**src/rtl/fifo_reader_pkg.sv**
```systemverilog
// fifo_reader_pkg: shared state encoding and constants for the FIFO burst reader.
package fifo_reader_pkg;
  typedef enum logic [1:0] {IDLE, RUN, FLUSH, DONE} rd_state_t;
  localparam int SKID_DEPTH = 2;
endpackage

```
**src/rtl/fifo_reader_skid.sv**
```systemverilog
// fifo_reader_skid: 2-entry register FIFO absorbing FIFO read latency and stream backpressure.
module fifo_reader_skid import fifo_reader_pkg::*; #(
  parameter int DATA_WIDTH = 16,
  parameter int DEPTH = SKID_DEPTH
) (
  input  logic                  clk,
  input  logic                  rst,
  input  logic                  push,
  input  logic                  pop,
  input  logic [DATA_WIDTH-1:0] din,
  output logic [1:0]            count,
  output logic [DATA_WIDTH-1:0] head
);
  logic [DATA_WIDTH-1:0] e0, e1;
  if (DEPTH != 2) begin : g_depth_check
    $error("fifo_reader_skid: DEPTH must be 2");
  end
  assign head = e0;
  // e0 is always the head; e1 only holds a word when two are buffered
  always_ff @(posedge clk or posedge rst)
    if (rst) begin
      e0    <= '0;
      e1    <= '0;
      count <= '0;
    end else begin
      if (pop) e0 <= (count == 2'd2) ? e1 : din;
      else if (push && count == 2'd0) e0 <= din;
      if (push && (pop ? count == 2'd2 : count == 2'd1)) e1 <= din;
      count <= count + {1'b0, push} - {1'b0, pop};
    end
endmodule

```
**src/rtl/fifo_burst_reader.sv**
```systemverilog
// fifo_burst_reader: drains burst_len FIFO words into a valid/ready stream, flagging the last.
// Define FIFO_BURST_READER_AE_THROTTLE_EN to allow only one outstanding read while almost empty.
module fifo_burst_reader #(
  parameter int DATA_WIDTH = 16,
  parameter int BURST_W = 8,
  parameter int SKID_DEPTH = 2
) (
  input  logic                  clk,
  input  logic                  rst,
  input  logic                  start,
  input  logic [BURST_W-1:0]    burst_len,
  output logic                  busy,
  output logic                  done,
  output logic                  fifo_read_enable,
  input  logic [DATA_WIDTH-1:0] fifo_data_out,
  input  logic                  fifo_empty,
  input  logic                  fifo_almost_empty,
  input  logic                  fifo_underflow,
  output logic [DATA_WIDTH-1:0] m_data,
  output logic                  m_valid,
  input  logic                  m_ready,
  output logic                  m_last,
  output logic                  err_underflow
);
  import fifo_reader_pkg::*;
  rd_state_t state, state_nxt;
  logic [BURST_W-1:0] rem_issue, rem_deliver;
  logic [1:0] skid_count;
  logic [2:0] outstanding;
  logic inflight, capture, pop, deliver_end, throttle_ok;
  assign capture     = inflight && !fifo_underflow;
  assign pop         = m_valid && m_ready;
  assign outstanding = {1'b0, skid_count} + {2'b0, inflight};
  assign deliver_end = rem_deliver == '0 || (pop && rem_deliver == BURST_W'(1));
`ifdef FIFO_BURST_READER_AE_THROTTLE_EN
  assign throttle_ok = !(fifo_almost_empty && inflight);
`else
  logic unused_almost_empty;
  assign unused_almost_empty = fifo_almost_empty;
  assign throttle_ok = 1'b1;
`endif
  // rem_issue only drops on capture, so a read still in flight must count against it
  assign fifo_read_enable = state == RUN && !fifo_empty && rem_issue > {{(BURST_W-1){1'b0}}, inflight}
                            && outstanding < 3'd2 && throttle_ok;
  assign busy    = state == RUN || state == FLUSH;
  assign done    = state == DONE;
  assign m_valid = skid_count != 2'd0;
  assign m_last  = m_valid && rem_deliver == BURST_W'(1);
  always_comb begin
    state_nxt = state;
    case (state)
      IDLE:    state_nxt = start ? (burst_len == '0 ? DONE : RUN) : IDLE;
      RUN:     state_nxt = rem_issue == '0 ? (deliver_end ? DONE : FLUSH) : RUN;
      FLUSH:   state_nxt = deliver_end ? DONE : FLUSH;
      default: state_nxt = IDLE;
    endcase
  end
  always_ff @(posedge clk or posedge rst)
    if (rst) begin
      state         <= IDLE;
      rem_issue     <= '0;
      rem_deliver   <= '0;
      inflight      <= 1'b0;
      err_underflow <= 1'b0;
    end else begin
      state         <= state_nxt;
      rem_issue     <= (state == IDLE && start) ? burst_len : capture ? rem_issue - BURST_W'(1) : rem_issue;
      rem_deliver   <= (state == IDLE && start) ? burst_len : pop ? rem_deliver - BURST_W'(1) : rem_deliver;
      inflight      <= fifo_read_enable;
      err_underflow <= err_underflow || (fifo_underflow && busy);
    end
  fifo_reader_skid #(.DATA_WIDTH(DATA_WIDTH), .DEPTH(SKID_DEPTH)) u_skid (
    .clk   (clk),
    .rst   (rst),
    .push  (capture),
    .pop   (pop),
    .din   (fifo_data_out),
    .count (skid_count),
    .head  (m_data)
  );
endmodule

```
**config.mk**
```make
export PLATFORM = asap7
export DESIGN_NAME = fifo_burst_reader
export DESIGN_NICKNAME = d
export VERILOG_FILES = /design/src/rtl/fifo_reader_pkg.sv /design/src/rtl/fifo_reader_skid.sv /design/src/rtl/fifo_burst_reader.sv
export SDC_FILE = /design/constraint.sdc
export NUM_CORES = 1
export LEC_CHECK = 0
export BUFFER_PORTS_ARGS = -buffer_cell BUFx2_ASAP7_75t_R
export CORE_MARGIN = 1
export CORE_UTILIZATION = 45
export CORNER = BC
export CTS_CLUSTER_SIZE = 30
export DETAILED_ROUTE_END_ITERATION = 12
export PLACE_DENSITY_LB_ADDON = 0.3
export SETUP_SLACK_MARGIN = 10.0
export SLEW_MARGIN = 5
export SYNTH_ARGS = -nofsm -noshare
export SYNTH_HDL_FRONTEND = slang
export SYNTH_SLANG_ARGS = --single-unit
```
**constraint.sdc**
```tcl
# times in ps, capacitances in fF
create_clock -name clk -period 170 [get_ports clk]
set_input_delay 25.5 -clock clk [delete_from_list [all_inputs] [get_ports clk]]
set_output_delay 25.5 -clock clk [all_outputs]
set_load 1 [all_outputs]
```
**asap7_excerpts/config.mk**
```make
# Excerpt of asap7/config.mk
# A value set with ?= is a default, which the design's own settings replace.
export DONT_USE_CELLS          = *x1p*_ASAP7* *xp*_ASAP7*
export DONT_USE_CELLS          += SDF* ICG*
export IO_PLACER_H             ?= M4
export IO_PLACER_V             ?= M5
export PLACE_DENSITY ?= 0.60
export MIN_ROUTING_LAYER       ?= M2
export MIN_CLK_ROUTING_LAYER   ?= M4
export MAX_ROUTING_LAYER       ?= M7
```
**asap7_excerpts/tech.lef**
```lef
# Excerpt of asap7/lef/asap7_tech_1x_201209.lef
LAYER M2
  TYPE ROUTING ;
  DIRECTION HORIZONTAL ;
  WIDTH 0.018 ;
  PITCH 0.045 0.036 ;
END M2
LAYER M3
  TYPE ROUTING ;
  DIRECTION VERTICAL ;
  PITCH 0.036 ;
  WIDTH 0.018 ;
END M3
LAYER M4
  TYPE ROUTING ;
  DIRECTION HORIZONTAL ;
  PITCH 0.048 ;
  WIDTH 0.024 ;
END M4
LAYER M5
  TYPE ROUTING ;
  DIRECTION VERTICAL ;
  PITCH 0.048 ;
  WIDTH 0.024 ;
END M5
LAYER M6
  TYPE ROUTING ;
  DIRECTION HORIZONTAL ;
  PITCH 0.064 ;
  WIDTH 0.032 ;
END M6
LAYER M7
  TYPE ROUTING ;
  DIRECTION VERTICAL ;
  PITCH 0.064 ;
  WIDTH 0.032 ;
  TYPE ROUTING ;
  DIRECTION VERTICAL ;
END M7
# Excerpt of asap7/lef/asap7sc7p5t_28_R_1x_220121a.lef
SITE asap7sc7p5t
  CLASS CORE ;
  SIZE 0.054 BY 0.270 ;
END asap7sc7p5t
```
**asap7_excerpts/setRC.tcl**
```tcl
# Excerpt of asap7/setRC.tcl
# Resistance in kohm and capacitance in fF, per um of wire. Final timing uses extracted values instead.
set_layer_rc -layer M2 -resistance 4.62311E-02 -capacitance 1.84542E-01
set_layer_rc -layer M3 -resistance 3.63251E-02 -capacitance 1.53955E-01
set_layer_rc -layer M4 -resistance 2.03083E-02 -capacitance 1.89434E-01
set_layer_rc -layer M5 -resistance 1.93005E-02 -capacitance 1.71593E-01
set_layer_rc -layer M6 -resistance 1.18619E-02 -capacitance 1.76146E-01
set_layer_rc -layer M7 -resistance 1.25311E-02 -capacitance 1.47030E-01
set_wire_rc -signal -resistance 3.23151E-02 -capacitance 1.73323E-01
set_wire_rc -clock -resistance 5.13971E-02 -capacitance 1.44549E-01
```
**asap7_excerpts/cells.lib**
```liberty
/* Parts of the Liberty data used for synthesis and timing (excerpt, values as in the source). It
   holds, for a selection of cell families, the type with the most total area after synthesis of the
   first run. Some cells of the worst setup path after layout of the first run are included. Some of
   that path's arcs have their delay table, in full. Further tables are examples, with their first
   few index points only. All files have the units and conditions of the first. Other cells,
   attributes and tables are omitted. */
/* asap7/lib/NLDM/asap7sc7p5t_AO_RVT_FF_nldm_211120.lib.gz */
library (asap7sc7p5t_AO_RVT_FF_nldm_211120) {
  delay_model : table_lookup;
  capacitive_load_unit (1,ff);
  leakage_power_unit : "1pW";
  time_unit : "1ps";
  voltage_unit : "1V";
  input_threshold_pct_fall : 50;
  input_threshold_pct_rise : 50;
  nom_temperature : 0;
  nom_voltage : 0.77;
  output_threshold_pct_fall : 50;
  output_threshold_pct_rise : 50;
  slew_lower_threshold_pct_fall : 10;
  slew_lower_threshold_pct_rise : 10;
  slew_upper_threshold_pct_fall : 90;
  slew_upper_threshold_pct_rise : 90;
  operating_conditions (PVT_0P77V_0C) {
    process : 1;
    temperature : 0;
    voltage : 0.77;
  }
  power_lut_template (power_template_7x7_x1) {
    variable_1 : input_transition_time;
    variable_2 : total_output_net_capacitance;
  }
  cell (AO211x2_ASAP7_75t_R) {
    area : 0.23328;
    leakage_power () {
      value : 124.736;
    }
    pin (Y) {
      direction : output;
      function : "(A1 * A2) + (B) + (C)";
      max_capacitance : 92.16;
      internal_power () {
        related_pin : "C";
        when : "(!A1 * !A2 * !B)";
        rise_power (power_template_7x7_x1) {
          index_1 ("5, 10, 20");
          index_2 ("1.44, 2.88, 5.76");
          values ( \
            "0.190729, 0.200096, 0.211652", \
            "0.179687, 0.188369, 0.199908", \
            "0.16974, 0.175412, 0.184126" \
          );
        }
      }
    }
    pin (A1) {
      direction : input;
      capacitance : 0.99904;
    }
    pin (A2) {
      direction : input;
      capacitance : 0.946684;
    }
    pin (B) {
      direction : input;
      capacitance : 0.903784;
    }
    pin (C) {
      direction : input;
      capacitance : 0.944065;
    }
  }
}
/* asap7/lib/NLDM/asap7sc7p5t_SIMPLE_RVT_FF_nldm_211120.lib.gz */
library (asap7sc7p5t_SIMPLE_RVT_FF_nldm_250407) {
  lu_table_template (delay_template_7x7) {
    variable_1 : input_net_transition;
    variable_2 : total_output_net_capacitance;
  }
  cell (AND4x1_ASAP7_75t_R) {
    area : 0.10206;
    cell_leakage_power : 60.849;
    leakage_power () {
      value : 60.849;
    }
    pin (Y) {
      direction : output;
      function : "(A * B * C * D)";
      max_capacitance : 46.08;
    }
    pin (A) {
      direction : input;
      capacitance : 0.65759;
    }
    pin (B) {
      direction : input;
      capacitance : 0.613859;
    }
    pin (C) {
      direction : input;
      capacitance : 0.612111;
    }
    pin (D) {
      direction : input;
      capacitance : 0.630056;
    }
  }
  cell (AND5x1_ASAP7_75t_R) {
    area : 0.11664;
    pin (Y) {
      direction : output;
      function : "(A * B * C * D * E)";
      max_capacitance : 368.64;
      timing () {
        related_pin : "B";
        timing_sense : positive_unate;
        timing_type : combinational;
        cell_rise (delay_template_7x7) {
          index_1 ("5, 10, 20, 40, 80, 160, 320");
          index_2 ("5.76, 11.52, 23.04, 46.08, 92.16, 184.32, 368.64");
          values ( \
            "40.5019, 56.44, 86.9077, 147.309, 267.989, 509.251, 991.806", \
            "41.4794, 57.4004, 87.861, 148.283, 268.945, 510.219, 992.781", \
            "43.4719, 59.4063, 89.8932, 150.303, 270.982, 512.244, 994.802", \
            "47.1312, 63.1326, 93.6301, 154.062, 274.743, 515.993, 998.563", \
            "52.1567, 68.4345, 99.0986, 159.546, 280.202, 521.492, 1003.89", \
            "59.3337, 75.5118, 106.357, 167.146, 287.807, 529.028, 1011.56", \
            "69.7606, 86.05, 116.787, 177.572, 298.72, 539.976, 1022.47" \
          );
        }
      }
    }
    pin (A) {
      direction : input;
      capacitance : 0.565781;
    }
    pin (B) {
      direction : input;
      capacitance : 0.521039;
    }
    pin (C) {
      direction : input;
      capacitance : 0.519626;
    }
    pin (D) {
      direction : input;
      capacitance : 0.519304;
    }
    pin (E) {
      direction : input;
      capacitance : 0.560405;
    }
  }
  cell (NAND3x2_ASAP7_75t_R) {
    area : 0.2916;
    pin (Y) {
      direction : output;
      function : "(!A) + (!B) + (!C)";
      max_capacitance : 92.16;
      timing () {
        related_pin : "C";
        timing_sense : negative_unate;
        timing_type : combinational;
        cell_rise (delay_template_7x7) {
          index_1 ("5, 10, 20, 40, 80, 160, 320");
          index_2 ("1.44, 2.88, 5.76, 11.52, 23.04, 46.08, 92.16");
          values ( \
            "11.0168, 13.1208, 17.181, 25.0695, 40.6003, 71.4848, 133.091", \
            "12.6401, 14.7646, 18.8369, 26.7509, 42.2988, 73.1862, 134.822", \
            "16.028, 18.1761, 22.2731, 30.2018, 45.773, 76.6707, 138.349", \
            "21.4927, 24.2158, 28.9988, 37.2159, 52.8142, 83.7323, 145.382", \
            "29.5332, 33.115, 39.2086, 49.7299, 66.9229, 97.8938, 159.523", \
            "42.0154, 46.4477, 54.2482, 68.0439, 90.321, 126.134, 188.074", \
            "61.843, 67.5094, 77.646, 95.2801, 124.27, 171.071, 243.966" \
          );
        }
      }
    }
    pin (A) {
      direction : input;
      capacitance : 2.8911;
    }
    pin (B) {
      direction : input;
      capacitance : 2.82094;
    }
    pin (C) {
      direction : input;
      capacitance : 2.6173;
    }
  }
  cell (XNOR2x2_ASAP7_75t_R) {
    area : 0.16038;
    cell_leakage_power : 154.365;
    leakage_power () {
      value : 154.365;
    }
    pin (Y) {
      direction : output;
      function : "(A * B) + (!A * !B)";
      max_capacitance : 92.16;
    }
    pin (A) {
      direction : input;
      capacitance : 1.08224;
    }
    pin (B) {
      direction : input;
      capacitance : 1.01434;
    }
  }
}
/* asap7/lib/NLDM/asap7sc7p5t_SEQ_RVT_FF_nldm_220123.lib */
library (asap7sc7p5t_SEQ_RVT_FF_nldm_220123) {
  power_lut_template (passive_power_template_7x1) {
    variable_1 : input_transition_time;
  }
  cell (DFFASRHQNx1_ASAP7_75t_R) {
    area : 0.37908;
    leakage_power () {
      value : 190.671;
    }
    pin (QN) {
      direction : output;
      function : "IQN";
      max_capacitance : 46.08;
    }
    pin (CLK) {
      direction : input;
      capacitance : 0.503152;
      internal_power () {
        when : "(!D * !RESETN * !SETN * !QN)";
        rise_power (passive_power_template_7x1) {
          index_1 ("5, 10");
          values ( \
            "0.3345, 0.32966" \
          );
        }
      }
    }
    pin (D) {
      direction : input;
      capacitance : 0.623429;
    }
    pin (RESETN) {
      direction : input;
      capacitance : 0.802909;
    }
    pin (SETN) {
      direction : input;
      capacitance : 1.16446;
    }
    ff (IQN,IQNN) {
      clear : "!SETN";
      clocked_on : "CLK";
      next_state : "!D";
      preset : "!RESETN";
    }
  }
}
```
Word level (Yosys, flattened, before mapping)
Cells that the tools add are included. W data, S select, Z words.

Register bits: 54. Word-level logic and storage cells: 59. Input port bits: 31. Output and inout bits: 22.

Add/sub/neg operators: 5. Magnitude comparators: 2. Multiplexer cells: 13. Reduce and logical (&&, ||, !) cells: 25. Eq/ne operators: 6.

Operator list (number): $mux W16 (3); $mux W8 (4); $logic_not A8 Y1 (3); $sub A8 B1 Y8 const B (2); $logic_and A1 B1 Y1 (11); $eq A8 B1 Y1 const B (1); $gt A8 B1 Y1 (1); $reduce_bool A2 Y1 (4); $eq A2 B2 Y1 const B (3); $mux W2 (3); $pmux W2 S3 (1); $eq A2 B1 Y1 const B (2); $logic_not A2 Y1 (2); $add A2 B1 Y3 (1); $logic_or A1 B1 Y1 (3); $lt A3 B2 Y1 const B (1); $add A2 B1 Y2 (1); $logic_not A1 Y1 (2); $mux W1 (2); $sub A2 B1 Y2 (1).

Logic depth before layout (Yosys ltp)
Gate-level depths: netlist of the first run.

Depth after elaboration: 7. Depth in mapped cells: 7. Mapped depth without buffers: 4.

By module
From an unflattened synthesis of the first run, not the netlist that was laid out.

Cells, all modules: 291. Area, all modules: 44.659 sq um.

Modules (own cells, without submodules): fifo_reader_skid (area an instance 27.396 sq um, cells an instance 176, times used 1, seq. area each 12.889 sq um); fifo_burst_reader (area an instance 17.263 sq um, cells an instance 115, times used 1, seq. area each 7.582 sq um).

Least setup slack after synthesis of the first run
OpenSTA, ideal clock, no wires.

Path kind: register -> register. Start: register u_skid.count[1]. End: register u_skid.e1[0]. Period minus slack after synthesis: 181.3 ps. Arrival time: 166.6 ps. Data required time: 155.4 ps. Buffers on the path: 2. Cell stages (with the launch flop): 7. Setup slack: -11.3 ps. Setup time: 14.6 ps. Path through: DFFASRHQNx1 INVx4 OR3x1 BUFx6f AOI21x1 BUFx6f OA21x2.

Longest elaborated chain between the ends: 4. Elaborated cells on any way between the ends: 6. Those cells by class: eq/ne (2); mux (1); reduce/logical (3).

Ends and longest elaborated chain: start: declaration (RTL line fifo_reader_skid.sv:11) `output logic [1:0] count,`; start signal: assignment (RTL line fifo_reader_skid.sv:29) `count <= count + {1'b0, push} - {1'b0, pop};`; $reduce_bool A2 Y1 (RTL line fifo_burst_reader.sv:47) `assign m_valid = skid_count != 2'd0;`; $logic_and A1 B1 Y1 (RTL line fifo_burst_reader.sv:32) `assign pop = m_valid && m_ready;`; $mux W1 * (RTL line fifo_reader_skid.sv:28) `if (push && (pop ? count == 2'd2 : count == 2'd1)) e1 <= din;`; $logic_and A1 B1 Y1 * (RTL line fifo_reader_skid.sv:28); end signal: assignment (RTL line fifo_reader_skid.sv:28); end: declaration (RTL line fifo_reader_skid.sv:14) `logic [DATA_WIDTH-1:0] e0, e1;`.

Mark *: on every way between the ends. The rest lies on a longest branch, timed or not. A chain may end at the register's enable or synchronous reset.

Worst setup path in the final report of the first run
Start: register rem_issue[2]. End: output fifo_read_enable.

Longest elaborated chain between the ends: 3.

Ends and longest elaborated chain: start: declaration (RTL line fifo_burst_reader.sv:27) `logic [BURST_W-1:0] rem_issue, rem_deliver;`; start signal: assignment (RTL line fifo_burst_reader.sv:67) `rem_issue <= (state == IDLE && start) ? burst_len : capture ? rem_issue - BURST_W'(1) : rem_issue;`; $gt A8 B1 Y1 (RTL line fifo_burst_reader.sv:43) `assign fifo_read_enable = state == RUN && !fifo_empty && rem_issue > {{(BURST_W-1){1'b0}}, inflight}`; $logic_and A1 B1 Y1 (RTL line fifo_burst_reader.sv:43); $logic_and A1 B1 Y1 (RTL line fifo_burst_reader.sv:44) `&& outstanding < 3'd2 && throttle_ok;`; end: declaration (RTL line fifo_burst_reader.sv:14) `output logic fifo_read_enable,`.

Every way passes these cells.

Cells and area after synthesis of the first run, for the excerpt's cell types
Cells by type: DFFASRHQNx1 (number 54, area 20.470 sq um); AO211x2 (number 16, area 3.732 sq um); AND4x1 (number 24, area 2.449 sq um); XNOR2x2 (number 15, area 2.406 sq um); AND5x1 (number 3, area 0.350 sq um); types not in the excerpt (29) (number 198, area 17.963 sq um); all cells (number 310, area 47.370 sq um).

Worst setup path after layout of the first run, arc by arc
With extracted wires. A load is pins plus wire; the timer also models wire resistance, so a delay can differ from the table's value at that load.

Path kind: register -> output. Clock arrival at the launching flip-flop: 42.9 ps.

Arc by arc: DFFASRHQNx1 (timing arc CLK to QN, edge in and out rise to fall, input wire delay 0.0 ps, input slew 33.7 ps, fanout 2, load capacitance 1.86 fF, cell delay 49.4 ps); AND3x4 (timing arc C to Y, edge in and out fall to fall, input wire delay 0.1 ps, input slew 21.8 ps, fanout 3, load capacitance 5.11 fF, cell delay 27.3 ps); NAND3x2 (timing arc C to Y, edge in and out fall to rise, input wire delay 1.1 ps, input slew 12.9 ps, fanout 2, load capacitance 1.63 fF, cell delay 13.9 ps); AO21x1 (timing arc A1 to Y, edge in and out rise to rise, input wire delay 0.1 ps, input slew 15.8 ps, fanout 1, load capacitance 0.73 fF, cell delay 14.0 ps); AND5x1 (timing arc B to Y, edge in and out rise to rise, input wire delay 0.1 ps, input slew 8.3 ps, fanout 2, load capacitance 1.69 fF, cell delay 29.8 ps); BUFx3 (timing arc A to Y, edge in and out rise to rise, input wire delay 0.2 ps, input slew 17.7 ps, fanout 1, load capacitance 1.15 fF, cell delay 14.8 ps).

Arrival time: 193.9 ps. Data required time: 144.5 ps. Setup slack: -49.4 ps.

==> results.toml, run 1 <==
[outcome]
status = "complete, but fails checks"
violations = "setup timing"

[placement]
placedCellCount = 502
finalWeightedCongestion = 0.543
io_buffer_count = 51
hpwl_um = 690

[finish]
post_route_cells_drive_above_1_share_pct = 47.3
layout-area-overhead-vs-synth_pct = 35.7
num_antenna_cells = 0
fin_cells = 567
finish.net_count = 523

[timing]
final_number_of_setup_violating_endpoints = 44
max-slew-margin-rel_pct = 71.4
grt_setup_unrepaired = "true"
final_max_slew_viol_count = 0
fin_tns_setup_ps = -861
layout_min_cycle_time_ps = 219
tightestPinTransition_ps = 91.4
worst_clock_skew_ps = 5.43
maxClockFrequency_ghz = 4.56
final_hold_viol_count = 0
setup_slack_ps = -49.4
timing.final.crit_share_pct = 129

[worst_setup_path]
setup.worst_path.class = "reg -> out"
crit-reg2reg-capture = "u_skid.e1[15]"
setup.worst_path.start_class = "flip-flop"
worstReg2RegStart = "u_skid.count[1]"
crit_path_end_kind = "output port"
worst_setup_path_startpoint = "rem_issue[2]"
worst-endpoint-arrival_ps = 194
setup.reg_to_reg.worst_slack_ps = -24
worst_path_maximum_fanout = 3
worst_ep_required_time_ps = 145
worst_r2r_path_depth = 8

[die]
die_height_um = 12.3
pin_count = 53
initial_core_util_pct = 46.5
die_area_um2 = 150
dieWidth_um = 12.3
core_um2 = 102
placementRows = 37

[yosys]
syn_area_um2 = 47.4
netlist_instances = 310
combinational_family_with_the_most_area_after_synthesis = "compound AO/OA/AOI/OAI gates"
ys_top_cells_by_area = "DFFASRHQNx1 (43%), AO211x2 (7.9%), AND4x1 (5.2%)"
synth_top_cell_by_area = "DFFASRHQNx1"
async_reset_ff_share_pct = 100
synth_seq_area_share_pct = 43.2
synthesis.yosys.warnings = 1
dominantRegCellSynth = "DFFASRHQNx1"
synth_fa_ha_area_share_pct = 0
synth_area_per_cell_um2 = 0.153
synthXorXnorAreaFrac_pct = 5.42
synth_top_area_share_pct = 43.2
synth_compound_gate_area_share_pct = 25.9
yosys.area_share.simple_pct = 16.6
netlist-cell-type-count = 34
ys_ff_latch = 54

[drt]
count_of_antenna_violating_nets_left_after_detailed_routing = 0
dr_total_vias = 3596
drt_iter0_drcs = 87
dr_wl_m4_um = 68
drc = 0
detail_route.wirelength_um = 1020
wl_per_cell_um = 1.79
dr.pass1.iters = 3
wl_m2_um = 375
route.detailed.vias_per_inst = 6.34
detailroute.wirelength.m3_um = 537

[power_and_ir_drop]
powerDensity_mw_per_mm2 = 13300
net_sw_power_w = 0.000276
internal_pwr_total_w = 0.000576
p_clk_share_pct = 25.3
comb_power_share_pct = 22.9
static-leakage-power_nw = 40.4
power_switching_share_pct = 32.4
worst_ir_drop_vdd_v = 0.00723
power.sequential.fraction_pct = 51.9

[min_path]
timing.hold.worst_endpoint = "rem_deliver[3]"
hp-class = "in -> reg"
hold_start = "burst_len[3]"
timing.hold.worst_path_depth = 3

[global_routing]
grt_max_degree = 55
grt_pass1_wl_um = 1650
number_of_global_route_vias_before_repair = 3499
grt-ovfl-total = 0
grt.total_usage_pct = 8.44

[job]
cap_viol_max_count = 0

[clock_network]
htreeDepth = 2
cts_buffer_depth = 2
cts.sinks = 54
cts_tree = "built"
clkLatencyLatePin_ps = 44
clockRootBuffer = "BUFx2"
clk_pin_slew_worst_setup_hold_paths_ps = 38
num_cts_buffers = 5
==> timing repair <==
action / in CTS / in global routing
cloned: 3 / 0
setup buffers: 28 / 7
pin swaps: 15 / 12
hold buffers: 19 / 0
gates resized for setup: 32 / 11
endpoints found under the hold margin: 28 / 0
setup endpoints to repair: 53 / 54
==> metrics by stage <==
step / total power, W / util (%) / setup slack [ps] / hold slack (ps) / cell area [µm²]
after floorplan: 0.000565 / - / -9.86 / 28.4 / 49.7
after detailed placement: 0.000631 / 55.9 / -8.54 / 43.7 / 57.0
final: 0.000852 / 63.1 / -49.4 / 3.16 / 64.3
after global routing: 0.000882 / 63.1 / -57.1 / 0.562 / 64.3
after global placement: 0.000629 / 55.9 / -6.84 / 43.4 / 57.0
after CTS: 0.000853 / 61.8 / -51.7 / 2.48 / 63.0
==> cell type report <==
class,count,area [µm²]
tap,74,2.16
clock inverter,2,0.160
clock buffer,6,0.437
timing repair buffer,145,13.6
tie,54,2.36
multi-input combinational,192,23.3
sequential,54,20.5
inverter,40,1.82
fill,523,37.7
==> worst max-delay path: stages, from the launching register on <==
cell         delay [ps]
DFFASRHQNx1          49
AND3x4               27
NAND3x2              14
AO21x1               14
AND5x1               30
BUFx3                15
==> power by group through the flow <==
stage	Sequential, W	Clock [W]	Combinational, W
2_1_floorplan	0.000454	0	0.000111
4_1_cts	0.000442	0.000217	0.000194
3_5_place_dp	0.000454	0	0.000177
6_report	0.000442	0.000215	0.000195
3_3_place_gp	0.000453	0	0.000176
5_1_grt	0.000444	0.000231	0.000207
==> cells by family after synthesis <==
group                  Yosys count
flip-flops                      54
XOR/XNOR                        16
buffers and inverters           63
AND/OR/NAND/NOR                 80
AO/OA/AOI/OAI                   96
other                            1
==> placed cells by master (no fill, tap or decap), types with 2 or more instances in the layout <==
cell	instances
BUFx3	49
BUFx4f	2
AO211x2	16
DFFASRHQNx1	54
OAI21x1	17
AND3x1	7
AO21x1	21
AOI21x1	20
BUFx6f	28
INVx4	2
OR3x1	17
AND5x1	2
INVx2	2
AND2x2	11
AND4x1	24
NOR2x2	3
INVx1	37
TIEHIx1	54
OR2x2	2
OA21x2	18
XNOR2x2	15
OR4x1	2
BUFx2	71
==> flip-flops by register name (all words and copies together) (netlist names) <==
signal / flops
state: 2
inflight: 1
u_skid.e1: 16
rem_deliver: 8
u_skid.head: 16
err_underflow: 1
u_skid.count: 2
rem_issue: 8
==> cells in the mapped netlist, types with 2 or more instances <==
| cell type | count |
|---|---|
| AO21x1 | 21 |
| AND4x1 | 24 |
| XNOR2x2 | 15 |
| OR3x1 | 18 |
| BUFx3 | 4 |
| AO211x2 | 16 |
| AND5x1 | 3 |
| INVx1 | 38 |
| NOR2x2 | 2 |
| BUFx2 | 12 |
| BUFx6f | 6 |
| OR2x2 | 2 |
| NOR2x1 | 2 |
| AOI21x1 | 20 |
| OAI21x1 | 17 |
| DFFASRHQNx1 | 54 |
| OA21x2 | 18 |
| AND2x2 | 12 |
| NAND3x1 | 2 |
| OR4x1 | 2 |
| AND3x1 | 9 |
==> how the worst max path moves through the flow <==
stage                                   to  slack, ps  depth (start not counted)
after floorplan               u_skid.e1[0]        -10                          6
after global placement      u_skid.head[7]         -7                          5
after detailed placement    u_skid.head[0]         -9                          5
after CTS                 fifo_read_enable        -52                          5
after global routing      fifo_read_enable        -57                          5
final                     fifo_read_enable        -49                          5
==> per-layer routing <==
| metal | track usage [%] | vias up | part of all wire (%) |
|---|---|---|---|
| M1 | - | 1386 | - |
| M2 | 17.8 | 2013 | 37 |
| M3 | 18.9 | 163 | 53 |
| M4 | 2.03 | 34 | 6.7 |
| M5 | 2.10 | 0 | 3.4 |
| M6 | 0 | 0 | 0 |
| M7 | 0 | - | 0 |
No activity file was read; power rests on OpenSTA's default activity.
==> inputs of run 2 (changes only) <==
Settings changed: TNS_END_PERCENT from default to 30.
==> run 2 against run 1 <==
- the flow still finishes with violations (setup timing)
- combinational power hardly changed
- core utilization is 1.9 points lower
- worst setup slack worse by 0.34 ps
- sequential cell count stayed put
- largest cell class unchanged
==> results.toml, run 2 (synthesized netlist as in run 1, its figures left out) <==
[outcome]
status = "complete, but fails checks"
violations = "setup timing"

[clock_network]
clkLatencyLatePin_ps = 44
cts_tree = "built"
clockRootBuffer = "BUFx2"
clk_pin_slew_worst_setup_hold_paths_ps = 36
htreeDepth = 2
cts.sinks = 54
num_cts_buffers = 5
cts_buffer_depth = 2

[die]
initial_core_util_pct = 46.5
core_um2 = 102
placementRows = 37
pin_count = 53
die_height_um = 12.3
dieWidth_um = 12.3
die_area_um2 = 150

[power_and_ir_drop]
internal_pwr_total_w = 0.000575
report.power.total_w = 0.000847
p_clk_share_pct = 25.0
static-leakage-power_nw = 37.0
comb_power_share_pct = 22.9
worst_ir_drop_vdd_v = 0.00564
net_sw_power_w = 0.000272
power.sequential.fraction_pct = 52.1
power_switching_share_pct = 32.1
powerDensity_mw_per_mm2 = 13600

[worst_setup_path]
crit-reg2reg-capture = "rem_deliver[7]"
crit_path_end_kind = "output port"
setup.reg_to_reg.worst_slack_ps = -25
worstReg2RegStart = "u_skid.count[0]"
setup.worst_path.class = "reg -> out"
worst_r2r_path_depth = 8
worst_setup_path_startpoint = "rem_issue[4]"
worst_path_maximum_fanout = 5
worst_ep_required_time_ps = 145
worst-endpoint-arrival_ps = 194
setup.worst_path.start_class = "flip-flop"

[timing]
worst_clock_skew_ps = 4.73
setup_slack_ps = -49.7
final_max_slew_viol_count = 0
final_number_of_setup_violating_endpoints = 44
maxClockFrequency_ghz = 4.55
grt_setup_unrepaired = "true"
layout_min_cycle_time_ps = 220
final_hold_viol_count = 0
tightestPinTransition_ps = 89.6
max-slew-margin-rel_pct = 72.0
timing.final.crit_share_pct = 129

[finish]
num_antenna_cells = 0
most_common_cell_after_layout_fill_and_taps_aside = "BUFx2"
final_design_area_no_fill_um2 = 62.3
post_route_cells_drive_above_1_share_pct = 45.8
layout.cells.most_common_list = "BUFx2 (71), DFFASRHQNx1 (54), TIEHIx1 (54)"
finish.net_count = 513
layout-area-overhead-vs-synth_pct = 31.5

[placement]
postPlaceCellArea_um2 = 57.1
hpwl_um = 698
io_buffer_count = 51
finalWeightedCongestion = 0.530

[drt]
dr.pass1.iters = 3
wl_per_cell_um = 1.80
dr_total_vias = 3561
detail_route.wirelength_um = 1000
drc = 0
drt_iter0_drcs = 91
count_of_antenna_violating_nets_left_after_detailed_routing = 0
route.detailed.vias_per_inst = 6.39

[min_path]
hold_start = "burst_len[4]"
hp-class = "in -> reg"
timing.hold.worst_path_depth = 3
timing.hold.worst_endpoint = "rem_issue[4]"

[global_routing]
grt-ovfl-total = 0
grt_max_degree = 23
number_of_global_route_vias_before_repair = 3479
grt_pass1_wl_um = 1580
grt.total_usage_pct = 7.99

[job]
cap_viol_max_count = 0
-- run 2: cell type report --
class / count / area [µm²]
clock buffers: 6 / 0.437
clock inverters: 2 / 0.160
fillers: 557 / 39.6
inverters: 40 / 1.82
multi-input cells: 192 / 23.0
flip-flops and latches: 54 / 20.5
well taps: 74 / 2.16
tie cells: 54 / 2.36
repair buffers: 135 / 11.9
-- run 2: stage by stage --
| step | util, % | hold WS (ps) | setup WS, ps | TNS [ps] | cells |
|---|---|---|---|---|---|
| 4_1_cts | 60.1 | 3.28 | -49.9 | -329 | 550 |
| 2_1_floorplan | - | 28.4 | -10.4 | -216 | 363 |
| 6_report | 61.1 | 3.83 | -49.7 | -469 | 557 |
| 5_1_grt | 61.1 | 1.60 | -55.3 | -645 | 557 |
| 3_3_place_gp | 56.0 | 42.9 | -8.21 | -112 | 504 |
| 3_5_place_dp | 56.0 | 42.9 | -7.83 | -136 | 504 |
-- run 2: critical path, stage by stage, from the launching register on --
cell and delay (ps):
DFFASRHQNx1 48, AND3x2 22, NAND3x1 16, AO21x1 16
AND5x1 32, BUFx3 15
-- run 2: power by group through the flow --
stage	logic, W	clock network, W	registers (W)
after floorplan	0.000111	0	0.000454
after global placement	0.000175	0	0.000453
after detailed placement	0.000177	0	0.000453
after CTS	0.000194	0.000215	0.000441
after global routing	0.000206	0.000227	0.000444
final	0.000194	0.000212	0.000441
-- run 2: worst max path at each step --
stage	cells past startpoint	to	slack, ps
after global routing	5	fifo_read_enable	-55
after CTS	5	fifo_read_enable	-50
after floorplan	6	u_skid.head[2]	-10
after detailed placement	4	u_skid.head[15]	-8
final	5	fifo_read_enable	-50
after global placement	4	u_skid.head[5]	-8
-- run 2: metal layers --
| layer | routed length (µm) | up-vias | GRT usage, % |
|---|---|---|---|
| M1 | - | 1367 | - |
| M2 | 361 | 1945 | 17.9 |
| M3 | 514 | 216 | 16.9 |
| M4 | 97 | 33 | 2.33 |
| M5 | 25 | 0 | 1.77 |
| M6 | 0 | 0 | 0 |
| M7 | 0 | - | 0 |
-- run 2: what timing repair did --
action                                 4_1_cts  5_1_grt
pin swaps                                   17       16
hold buffers                                19        0
gates resized for setup                     12       15
cloned                                       0        4
endpoints found under the hold margin       30        0
setup endpoints to repair                   47       56
setup buffers                               19        5
==> inputs of run 3 (changes only) <==
Clock period 170 ps to 250 ps, I/O delays scaled along.
==> run 3 against run 2 <==
- worst setup slack gained 67 ps
- via count shrank 9.0%
- combinational power shrank 42%
- the run now ends clean
- sequential cell count is the same
- worst hold slack gained 3.1 ps
- critical path depth is the same
- critical endpoint unchanged
- clock power shrank 37%
- register-to-register slack gained 61 ps
- global-route usage shrank 0.53 points
- die area is the same
- sequential share of layout area grew 4.4 points
- final cell count shrank 13%
==> results.toml, run 3 (synthesized netlist as in run 1, its figures left out) <==
[worst_setup_path]
setup.reg_to_reg.worst_slack_ps = 36
cp-endpoint = "fifo_read_enable"
path_depth = 5
worst_r2r_path_depth = 4
setup.worst_path.start_class = "flip-flop"
setup.worst_path.class = "reg -> out"
crit_slowest_cell = "DFFASRHQNx1"
worstReg2RegStart = "inflight"
crit_buf_inv = 1
crit_path_end_kind = "output port"
crit_path_max_incr_delay_ps = 52
cp_top_family = "simple AND/OR/NAND/NOR gates"
worst_ep_required_time_ps = 213
worst_path_maximum_fanout = 3
worst_setup_path_startpoint = "rem_issue[1]"
crit-reg2reg-capture = "u_skid.head[6]"
worstPathCellList = "AND4x1, NAND3x1, AO21x1, AND5x1, BUFx2"
worst-endpoint-arrival_ps = 195

[clock_network]
htreeDepth = 2
cts_buffer_depth = 2
clockRootBuffer = "BUFx2"
postCtsHoldBufs = 0
cts_tree = "built"
clk_pin_slew_worst_setup_hold_paths_ps = 32
num_cts_buffers = 5
clkLatencyLatePin_ps = 42
cts.sinks = 54

[power_and_ir_drop]
power.sequential.fraction_pct = 55.1
internal_pwr_total_w = 0.000379
power_switching_share_pct = 30.9
worst_ir_drop_vdd_v = 0.00389
report.power.total_w = 0.000548
net_sw_power_w = 0.000169
powerDensity_mw_per_mm2 = 9970
static-leakage-power_nw = 27.7
comb_power_share_pct = 20.5
p_clk_share_pct = 24.4

[die]
placementRows = 37
initial_core_util_pct = 46.5
core_um2 = 102
pin_count = 53
dieWidth_um = 12.3
die_height_um = 12.3
die_area_um2 = 150

[min_path]
hold_start = "fifo_underflow"
hp-class = "in -> reg"

[timing]
tightestPinTransition_ps = 125
layout_min_cycle_time_ps = 232
worst_clock_skew_ps = 4.00
max-slew-margin-rel_pct = 60.9
fin_tns_setup_ps = 0
timing.final.crit_share_pct = 92.9
final_number_of_setup_violating_endpoints = 0
maxClockFrequency_ghz = 4.31
grt_setup_unrepaired = "false"
final_hold_viol_count = 0
hold-worst-slack_ps = 6.95
final_max_slew_viol_count = 0

[drt]
route.detailed.vias_per_inst = 6.67
detailroute.wirelength.m3_um = 436
dr_total_vias = 3242
dr.pass1.iters = 3
detail_route.wirelength_um = 901
wl_m2_um = 348
drt_iter0_drcs = 94
count_of_antenna_violating_nets_left_after_detailed_routing = 0
dr_wl_m4_um = 79
wl_per_cell_um = 1.85
drc = 0

[finish]
post_route_cells_drive_above_1_share_pct = 35.4
filler_cell_count = 545
final_design_area_no_fill_um2 = 55.0
most_common_cell_after_layout_fill_and_taps_aside = "BUFx2"
fin_cells = 486
finish.net_count = 443
multi_input_comb_area_um2 = 22.7
num_antenna_cells = 0
seqCellArea_um2 = 20.5
layout.cells.most_common_list = "BUFx2 (58), DFFASRHQNx1 (54), TIEHIx1 (54)"
layout-area-overhead-vs-synth_pct = 16.0

[outcome]
status = "completed"

[global_routing]
grt-ovfl-total = 0
number_of_global_route_vias_before_repair = 3101
grt.total_usage_pct = 7.45
grt_max_degree = 55
grt_pass1_wl_um = 1460

[placement]
hpwl_um = 629
placedCellCount = 472
finalWeightedCongestion = 0.532
postPlaceCellArea_um2 = 53.8
io_buffer_count = 51

[job]
cap_viol_max_count = 0
[run 3: layout make-up]
cell class | count | share of cell area, %
Inverter | 40 | 3.29
Timing Repair Buffer | 65 | 8.99
Tap cell | 74 | 3.93
Sequential cell | 54 | 37.3
Clock buffer | 7 | 0.929
Tie cell | 54 | 4.30
Multi-Input combinational cell | 192 | 41.3
[run 3: repair_timing]
item,CTS,global route
setup buffers,5,2
hold endpoints to repair,0,0
pin swaps,0,2
resized for setup,1,0
setup endpoints to repair,1,1
[run 3: power by group through the flow]
stage,Combinational [W],Clock (W),Sequential (W)
after floorplan,0.0000753,0,0.000309
after global placement,0.000112,0,0.000310
after detailed placement,0.000112,0,0.000310
after CTS,0.000113,0.000137,0.000302
after global routing,0.000120,0.000147,0.000304
final,0.000112,0.000134,0.000302
[run 3: metal layers]
metal  up-vias  global-route usage, %  part of all wire [%]
M7           -                      0                     0
M6           0                      0                     0
M5           0                   2.43                   4.0
M4          36                   2.49                   8.8
M3         168                   14.8                    48
M2        1812                   16.9                    39
M1        1226                      -                     -
[run 3: how the worst min path moves through the flow]
stage                            endpoint  depth (start not counted)
final                       err_underflow                          2
after global placement    u_skid.head[15]                          2
after floorplan             err_underflow                          1
after detailed placement   u_skid.head[2]                          2
after global routing      u_skid.head[10]                          3
after CTS                 u_skid.head[14]                          3
[run 3: stage by stage]
step | util, % | worst slack (ps)
final | 53.9 | 17.7
after global routing | 53.9 | 10.9
after CTS | 53.7 | 12.4
after detailed placement | 52.8 | 34.1
after global placement | 52.8 | 35.7
after floorplan | - | 68.7
